## src/rtl/led_fader_pkg.sv

```systemverilog
// Shared constants for the LED fader: channel count and the default brightness width.
package led_fader_pkg;

    localparam int unsigned NCHAN     = 8;
    localparam int unsigned MXBRT_DEF = 4;
    localparam logic [MXBRT_DEF-1:0] BMAX = '1;

endpackage

```

## src/rtl/led_fader_chan.sv

```systemverilog
// One fader channel: brightness register with load/decay/clear and its PWM output flop.
module led_fader_chan
    import led_fader_pkg::*;
#(
    parameter int unsigned MXBRT = MXBRT_DEF
) (
    input  logic             clock,
    input  logic             reset_n,
    input  logic             enable_i,
    input  logic             load_i,
    input  logic             tick_i,
    input  logic [MXBRT-1:0] pwm_i,
    output logic             led_o,
    output logic             lit_c
);

    localparam logic [MXBRT-1:0] BFULL = '1;

    logic [MXBRT-1:0] bright_q, bright_d;
    logic             led_q, led_d;

    // Clear beats load, load beats decay; decay saturates at zero.
    always_comb begin
        bright_d = bright_q;
        if (!enable_i) begin
            bright_d = '0;
        end else if (load_i) begin
            bright_d = BFULL;
        end else if (tick_i && (bright_q != '0)) begin
            bright_d = bright_q - MXBRT'(1);
        end
        led_d = (bright_q == BFULL) || (pwm_i < bright_q);
    end

    always_ff @(posedge clock or negedge reset_n) begin
        if (!reset_n) begin
            bright_q <= '0;
            led_q    <= 1'b0;
        end else begin
            bright_q <= bright_d;
            led_q    <= led_d;
        end
    end

    assign led_o = led_q;
    assign lit_c = (bright_q != '0);

endmodule

```

## src/rtl/led_fader.sv

```systemverilog
// Eight-channel LED fader: sampled one-hot pattern loads channels to full, a prescaled tick decays them.
module led_fader
    import led_fader_pkg::*;
#(
    parameter int unsigned MXPRE = 16,
    parameter int unsigned MXBRT = MXBRT_DEF
) (
    input  logic             clock,
    input  logic             reset_n,
    input  logic [NCHAN-1:0] pattern,
    input  logic             enable,
    input  logic [1:0]       decay_rate,
    output logic [NCHAN-1:0] led,
    output logic             glow
);

    localparam int unsigned PW = MXPRE + 1;

    logic [NCHAN-1:0] pat_q;
    logic [MXBRT-1:0] pwm_q;
    logic [MXPRE-1:0] pre_q, pre_d;
    logic [PW-1:0]    pre_sum_c;
    logic             tick_c;
    logic             glow_q;
    logic [NCHAN-1:0] lit_c;

    // Prescaler carry-out is the decay tick; both freeze while disabled.
    always_comb begin
        pre_sum_c = PW'(pre_q) + PW'(decay_rate) + PW'(1);
        tick_c    = enable & pre_sum_c[MXPRE];
        pre_d     = pre_q;
        if (enable) begin
            pre_d = pre_sum_c[MXPRE-1:0];
        end
    end

    always_ff @(posedge clock or negedge reset_n) begin
        if (!reset_n) begin
            pat_q  <= '0;
            pwm_q  <= '0;
            pre_q  <= '0;
            glow_q <= 1'b0;
        end else begin
            pat_q  <= pattern;
            pwm_q  <= pwm_q + MXBRT'(1);
            pre_q  <= pre_d;
            glow_q <= |lit_c;
        end
    end

    for (genvar g = 0; g < NCHAN; g++) begin : g_chan
        led_fader_chan #(.MXBRT(MXBRT)) u_chan (
            .clock    (clock),
            .reset_n  (reset_n),
            .enable_i (enable),
            .load_i   (pat_q[g]),
            .tick_i   (tick_c),
            .pwm_i    (pwm_q),
            .led_o    (led[g]),
            .lit_c    (lit_c[g])
        );
    end

    assign glow = glow_q;

endmodule

```

## config.mk

```make
export PLATFORM = ihp-sg13g2
export DESIGN_NAME = led_fader
export DESIGN_NICKNAME = d
export VERILOG_FILES = /design/src/rtl/led_fader_pkg.sv /design/src/rtl/led_fader_chan.sv /design/src/rtl/led_fader.sv
export SDC_FILE = /design/constraint.sdc
export NUM_CORES = 1
export LEC_CHECK = 0
export BUFFER_PORTS_ARGS = -buffer_cell sg13g2_buf_2
export CORE_ASPECT_RATIO = 1.4
export CORE_MARGIN = 22
export CORE_UTILIZATION = 54
export CTS_CLUSTER_DIAMETER = 120
export DETAILED_ROUTE_END_ITERATION = 7
export PLACE_DENSITY = 0.77
export REMOVE_ABC_BUFFERS = 1
export SLEW_MARGIN = 25
export SYNTH_ARGS = -nofsm -noshare
export SYNTH_HDL_FRONTEND = slang
export SYNTH_SLANG_ARGS = --single-unit
```

## constraint.sdc

```tcl
create_clock -name clock -period 1.3 [get_ports clock]
set_input_delay 0.195 -clock clock [delete_from_list [all_inputs] [get_ports clock]]
set_output_delay 0.195 -clock clock [all_outputs]
set_load 0.02 [all_outputs]
```

# After elaboration in Yosys (flattened, before gate mapping)
# Index checks and enable logic that the tools add are counted.
# Widths: inputs -> output; s select.
# totals
register_bits	69
input_bits	13
out_inout_bits	9
elab_cells	105
# classes
muxes	24
n_reduce_logical	25
addsub	11
n_eq_ne	16
order_cmp	8
bitwise	1
# op_table
op	n
$mux 4	24
$eq 4x4->1 const B	8
$lt 4x4->1	8
$reduce_bool 4->1	8
$sub 4x1->4 const B	8
$ne 3x1->1 const B	8
$add 16x2->17	1
$add 17x1->17 const B	1
$logic_and 1x1->1	8
$logic_or 1x1->1	8
$reduce_or 8->1	1
$add 4x1->4 const B	1
$and 1x1->1	1

# Longest topological paths before layout
# Gate-level depths: netlist (run 1).
# depth
depth_word	7
ltp_mapped	8
mapped_depth_nobuf	5

# Cells and area by module
# From an unflattened synthesis (run 1), not the netlist that was laid out.
# hier_totals
hier_cells	377
area_unflattened_um2	6515.2
# by_module_without_submodules
mod	area_per_inst_um2	n_inst	seq_area_each_um2	cells_each
led_fader_chan	546.1	8	244.9	36
led_fader	2146.4	1	1420.7	89

# Least setup slack after synthesis (run 1)
# No wires, ideal clock.
# synth_timing
kind	register to register
start	register pre_q[6]
end	register g_chan[2].u_chan.bright_q[0]
setup_slack_ns	0.135
n_path_buf	2
period_less_slack_ns	1.165
path_stages_with_launch	8
arrival_time_ns	1.042
setup_ns	0.124
t_required_ns	1.176
cell_sequence	dfrbpq_1 and2_2 nand4_1 or3_1 buf_4 buf_8 a221oi_1 nor2_1
# synth_via
elab_chain_len	5
# synth_rtl
element	line_no	text
start, declared	led_fader.sv:21	logic [MXPRE-1:0] pre_q, pre_d;
start signal, assigned	led_fader.sv:46	pre_q <= pre_d;
$add 16x2->17	led_fader.sv:29	pre_sum_c = PW'(pre_q) + PW'(decay_rate) + PW'(1);
$add 17x1->17	led_fader.sv:29	
$and 1x1->1	led_fader.sv:30	tick_c = enable & pre_sum_c[MXPRE];
$logic_and 1x1->1	led_fader_chan.sv:29	end else if (tick_i && (bright_q != '0)) begin
$ne 3x1->1 (no line)	--	
end signal, assigned	led_fader_chan.sv:40	bright_q <= bright_d;
end, declared	led_fader_chan.sv:19	logic [MXBRT-1:0] bright_q, bright_d;
# No other way between the ends.
# A chain may end at the register's enable or synchronous reset.

# Final worst setup path (run 1)
# layout_timing
start	register pre_q[4]
end	register g_chan[6].u_chan.bright_q[1]
# layout_via
elab_chain_len	5
# layout_rtl
element	line_no
$add 16x2->17	led_fader.sv:29
$add 17x1->17	led_fader.sv:29
$and 1x1->1	led_fader.sv:30
$logic_and 1x1->1	led_fader_chan.sv:29
$ne 3x1->1 (no line)	--
end signal, assigned	led_fader_chan.sv:40
end, declared	led_fader_chan.sv:19
# No other way between the ends.

==> out/metrics.cfg, run 1 <==
[outcome]
failed_checks = max-fanout violations
status = complete, but fails checks

[synth]
postSynthCellCount = 378
synth_area_um2 = 6379
synth_area_leaders = dfrbpq_1 53%, a21oi_1 7.7%, a221oi_1 5.2%
yosysSeqAreaShare_pct = 52.99
synth_warnings = 1
synth_cell_types = 28
synth_top_cell_by_area = dfrbpq_1
ys_ff_latch = 69
syn_avg_cell_area_um2 = 16.88
yosys.area.top_type_share_pct = 52.99

[global_route]
grtUsageTotal_pct = 7.033
gr-total-overflow = 0
grt_pass1_wl_mm = 18.14
grt_pass1_vias = 2922
grt_max_degree = 17
antenna_found_initial = 0

[sta]
tns_ps = 0
setup_slack_ps = 73.72
final.min_clock_period_ps = 1226
tightestPinTransition_ps = 381.4
setup_viol = 0
drv_fanout = 1
finalHoldViolCount = 0
clock.fmax_ghz = 0.8155
skew_ps = 2.113
fin_crit_sh_pct = 94.33
slew_headroom_pct = 84.79
slew_violations = 0

[power_and_ir_drop]
internal-power_w = 0.004277
vdd_drop_max_mv = 3.910
cellPowerDensity_nw_per_um2 = 717.0
combinationalPowerShare_pct = 9.3
p_switching_w = 0.0009682
p_leak_nw = 300.6
clockPowerShare_pct = 29.1
switching_share_pct = 18.46
sequentialPowerShare_pct = 61.5

[routing]
wl_per_cell_um = 24.87
antenna_left = 0
drt_pre_antenna_iters = 4
viasPerCell = 6.723
metal3WireLength_mm = 4.283
drt-total-wl_mm = 11.22
drcViolationCount = 0
wl_metal4_um = 756
dr_total_vias = 3032
first_iter_violations = 192
wl_metal2_mm = 6.120

[clocking]
clk_pin_slew_ps = 30
numClockSinks = 69
cts_tree = done
ctsLongestPathBuffers = 2
htree_levels = 4
clk_latency_ps = 330
cts_made_buffers = 17
cts_root_buffer = buf_4

[worst_setup_path]
crit_path_max_fanout = 8
crit_buf_inv = 2
path_depth = 7
reg2reg_depth = 7
crit_arrival_ps = 1420
worst_path_dominant_cell_family = compound AO/OA/AOI/OAI gates
crit_type = flip-flop to flip-flop
max_stage_delay_ps = 220
worst_path_most_repeated_cell = a21oi_1
required_ps = 1490
endpoint_kind = flip-flop
crit_chain = nand4_1, a21o_1, buf_2, buf_4, nor4_1, a21oi_1, a21oi_1
startpoint_type = flip-flop
cpMaxStageDelayCell = dfrbpq_1

[place]
place_hpwl_mm = 8.155
gp_congestion = 0.4786
dp.cells = 414
place.port_buffers = 21
place_ws_ps = 34.60

[layout]
final_cell_mix = 69 x dfrbpq_1, 54 x a21oi_1, 32 x buf_1, 30 x buf_2, 29 x inv_1
mostFrequentLayoutCell = dfrbpq_1
syn_to_final_growth_pct = 14.68
finalNonFillerCells = 451
final_util_pct = 63.97
nets = 455
antenna_cells = 0
drive_gt1_share_pct = 12.64

[floorplanning]
die-area_um2 = 23450
die_h_um = 172.6
io_pins = 22
tap_cells = 0
row_count = 33
core_area_um2 = 11440
initial_core_util_pct = 55.78
fp.dieW_um = 135.9

[hold_path]
hold-path-cell-count = 3
min_path_type = primary input to flip-flop

[run]
cap_violations = 0

==> sequential cells by signal, indices dropped and copies added (netlist names) <==
register                count
g_chan.u_chan.led_o         8
g_chan.u_chan.bright_q     32
pat_q                       8
pre_q                      16
pwm_q                       4
glow                        1
==> synth_stat cells <==
master / n
xor2_1: 3
nor4_1: 17
a21oi_1: 54
or3_1: 1
a221oi_1: 23
nand2_1: 19
o21ai_1: 21
and4_1: 5
buf_8: 1
nor2b_1: 14
nor2_2: 1
buf_4: 2
nand3_1: 11
nor3_2: 1
or2_1: 10
nor2_1: 15
nand4_1: 8
dfrbpq_1: 69
a21o_1: 4
buf_2: 2
nor3_1: 22
inv_1: 18
and3_1: 1
nand2b_1: 12
buf_1: 23
xnor2_1: 17
and2_2: 1
and2_1: 3
==> power groups by stage <==
stage / clock network [W] / logic (W) / registers (W)
6_report: 0.00153 / 0.000489 / 0.00323
2_1_floorplan: 0 / 0.000258 / 0.00325
3_3_place_gp: 0 / 0.000447 / 0.00324
4_1_cts: 0.00156 / 0.000480 / 0.00323
3_5_place_dp: 0 / 0.000461 / 0.00325
5_1_grt: 0.00164 / 0.000542 / 0.00325
==> area by class of cell <==
| class | count | area (µm²) |
|---|---|---|
| Fill cell | 581 | 4121 |
| Sequential cell | 69 | 3380 |
| Multi-Input combinational cell | 263 | 2698 |
| Timing Repair Buffer | 73 | 687.7 |
| Clock buffer | 17 | 391.9 |
| Inverter | 18 | 97.98 |
| Clock inverter | 11 | 59.88 |
==> worst paths after layout <==
check                                   start                           end  slack [ps]
worst min register to register       pre_q[0]                      pre_q[0]         280
worst max register to register       pre_q[4]  g_chan[6].u_chan.bright_q[1]          70
worst max-delay path                 pre_q[4]  g_chan[6].u_chan.bright_q[1]          70
max in group asynchronous             reset_n        g_chan[1].u_chan.led_o         820
worst min-delay path            decay_rate[0]                      pre_q[0]          80
min in group asynchronous             reset_n  g_chan[3].u_chan.bright_q[2]          90
==> worst min-delay path: cells and delay by family <==
| family | cells | cell delay [ps] |
|---|---|---|
| AND/OR/NAND/NOR | 1 | 70 |
| buffers and inverters | 1 | 60 |
| XOR/XNOR | 1 | 50 |
==> cells by family after synthesis <==
logic type                Yosys count  share of synthesized area [%]
buffers and inverters              46                          5.262
DFF                                69                          52.99
xor gates and xnor gates           20                          4.551
and+or+nand+nor                   141                          20.51
AOI/OAI and AO/OA                 102                          16.70
==> routing by layer <==
layer	track usage (%)	part of all wire (%)
Metal5	0	0.49
Metal3	9.458	38
Metal4	0.2465	6.7
Metal2	19.78	55
==> stage by stage <==
step | area (µm²) | power, W | hold slack, ps
6_report | 7316 | 0.005245 | 83.25
5_1_grt | 7316 | 0.005433 | 74.26
4_1_cts | 7268 | 0.005268 | 75.37
3_5_place_dp | 6686 | 0.003712 | 275.1
3_3_place_gp | 6686 | 0.003686 | 269.8
2_1_floorplan | 6142 | 0.003504 | 227.2
==> repair_timing <==
action / 4_1_cts / 5_1_grt
hold buffers: 8 / 0
setup buffers: 0 / 1
gates resized for setup: 0 / 5
setup endpoints to repair: 0 / 9
hold endpoints to repair: 8 / 0
Note: power is estimated with default switching activity, not from simulation.
==> run 2, diff against run 1 <==
PLACE_DENSITY = unset   (was 0.77)
PLACE_DENSITY_LB_ADDON = 0.2   (was unset)
SETUP_SLACK_MARGIN = 0.1   (was unset)
==> out/metrics.cfg, run 2 (synthesis gave the netlist of run 1 again) <==
[worst_setup_path]
worst_r2r_endpoint = g_chan[3].u_chan.bright_q[0]
startpoint_type = flip-flop
crit_type = flip-flop to flip-flop
reg2reg_depth = 7  ; unchanged
endpoint_kind = flip-flop
required_ps = 1510  ; +20 ps
reg2reg_slack_ps = 90  ; about the same
crit_path_max_fanout = 6  ; -2
r2r_start = pre_q[9]
crit_arrival_ps = 1430  ; about the same

[sta]
slew_violations = 0  ; unchanged
grt_setup_unrepaired = yes
tightestPinTransition_ps = 335.2  ; -46.21 ps
final.min_clock_period_ps = 1215  ; -11.34 ps
fin_crit_sh_pct = 93.46  ; -0.87 points
skew_ps = 4.543  ; +2.431 ps
tns_ps = 0  ; unchanged
drv_fanout = 1  ; unchanged
slew_headroom_pct = 86.63  ; +1.8 points
finalHoldViolCount = 0  ; unchanged
setup_viol = 0  ; unchanged
clock.fmax_ghz = 0.8231  ; +0.93%

[place]
place_hpwl_mm = 8.161  ; about the same
place.port_buffers = 21  ; unchanged
gp_congestion = 0.4701  ; -1.8%

[floorplanning]
initial_core_util_pct = 55.78  ; unchanged
die_h_um = 172.6  ; unchanged
die-area_um2 = 23450  ; unchanged
core_area_um2 = 11440  ; unchanged
fp.dieW_um = 135.9  ; unchanged
row_count = 33  ; unchanged
io_pins = 22  ; unchanged
tap_cells = 0  ; unchanged

[routing]
wl_per_cell_um = 24.83  ; -0.16%
dr_total_vias = 3089  ; +1.9%
first_iter_violations = 241  ; +26%
antenna_left = 0  ; unchanged
viasPerCell = 6.643  ; -1.2%
drt-total-wl_mm = 11.55  ; +2.9%
drt_pre_antenna_iters = 5  ; +1
drcViolationCount = 0  ; unchanged

[outcome]
failed_checks = max-fanout violations
status = complete, but fails checks

[clocking]
cts_tree = done
htree_levels = 4  ; unchanged
cts_root_buffer = buf_4
ctsLongestPathBuffers = 2  ; unchanged
clk_pin_slew_ps = 30  ; about the same
cts_made_buffers = 17  ; unchanged
numClockSinks = 69  ; unchanged
clk_latency_ps = 330  ; about the same

[layout]
final_cell_mix = 64 x dfrbpq_1, 54 x a21oi_1, 41 x buf_1, 29 x inv_1, 28 x buf_2
largest_reg_flops = 32  ; unchanged
regMostFlops = g_chan.u_chan.bright_q
antenna_cells = 0  ; unchanged
syn_to_final_growth_pct = 18.15
top_regs = g_chan.u_chan.bright_q (32), pre_q (16)
nets = 469  ; +3.1%
drive_gt1_share_pct = 15.48  ; +2.8 points
mostFrequentLayoutCell = dfrbpq_1

[power_and_ir_drop]
vdd_drop_max_mv = 5.872  ; +50%
cellPowerDensity_nw_per_um2 = 702.9  ; -2.0%
finalPower_w = 0.005298  ; +1.0%
p_leak_nw = 292.2  ; -2.8%

[global_route]
grt_max_degree = 17  ; unchanged
grtUsageTotal_pct = 7.272  ; +0.24 points
grt_pass1_vias = 2969  ; +1.6%
gr-total-overflow = 0  ; unchanged
antenna_found_initial = 0  ; unchanged
grt_pass1_wl_mm = 18.67  ; +2.9%

[hold_path]
worstHoldStart = decay_rate[0]
hold-path-cell-count = 3  ; unchanged
hold_end = pre_q[0]
min_path_type = primary input to flip-flop

[run]
cap_violations = 0  ; unchanged

## run 2: changes by cell type in the layout (fill, tap and decap cells not counted), moves of 2 or more
cell      previous run  this run
buf_1               32        41
buf_2               30        28
buf_4                3         6
buf_8               17        21
dfrbpq_1            69        64
dfrbpq_2             0         5
nor4_1              14        12
nor4_2               3         5
## run 2: area by class of cell
class	count	area (µm²)
clock buffer	17	391.9
fill	554	3899
clock inverter	11	59.88
sequential	69	3389
multi-input combinational	263	2725
timing repair buffer	87	872.7
inverter	18	97.98
## run 2: timing repair
item,CTS,global route
setup buffers,5,3
hold buffers,8,0
endpoints found under the hold margin,8,0
gates resized for setup,2,20
setup endpoints to repair,23,26
pin swaps,3,12
## run 2: through the flow
stage / utilization, % / hold WS [ps] / worst slack, ps / instance area (µm²) / instances
final: 65.91 / 80.95 / 85.06 / 7537 / 465
after global routing: 65.91 / 58.54 / 23.60 / 7537 / 465
after detailed placement: 59.15 / 274.4 / 14.03 / 6764 / 421
after floorplan: - / 227.2 / -70.92 / 6142 / 350
after CTS: 64.91 / 62.80 / 68.01 / 7423 / 462
after global placement: 59.15 / 268.3 / 68.68 / 6764 / 421
## run 2: layer usage
layer,wire [µm],track usage [%],vias to the layer above
Metal1,-,-,1584
Metal2,6578,20.50,1409
Metal3,4525,9.923,94
Metal4,407,0.02054,2
Metal5,33,0,-
## run 2: how the worst max path moves through the flow
stage                     slack [ps]           from  cells past startpoint                      endpoint
after CTS                         70       pre_q[7]                      7  g_chan[1].u_chan.bright_q[2]
after global routing              20      pre_q[12]                      6  g_chan[1].u_chan.bright_q[2]
final                             90       pre_q[9]                      7  g_chan[3].u_chan.bright_q[0]
after global placement            70       pre_q[7]                      7  g_chan[1].u_chan.bright_q[2]
after detailed placement          10  decay_rate[0]                      8  g_chan[7].u_chan.bright_q[2]
after floorplan                  -70       pre_q[2]                      5  g_chan[0].u_chan.bright_q[0]
## run 2: worst max-delay path: stages, from the launching register on
cell and delay [ps]:
dfrbpq_2 190, and2_1 90, nand4_1 120, buf_4 110, or3_2 240, buf_4 120, a221oi_1 160, nor2_1 60
## run 2: power breakdown
| group | internal (W) | total [W] | switching [W] |
|---|---|---|---|
| logic | 0.000242 | 0.000518 | 0.000276 |
| registers | 0.00311 | 0.00324 | 0.000132 |
| clock network | 0.000952 | 0.00154 | 0.000588 |
| total | 0.00430 | 0.00530 | 0.000995 |
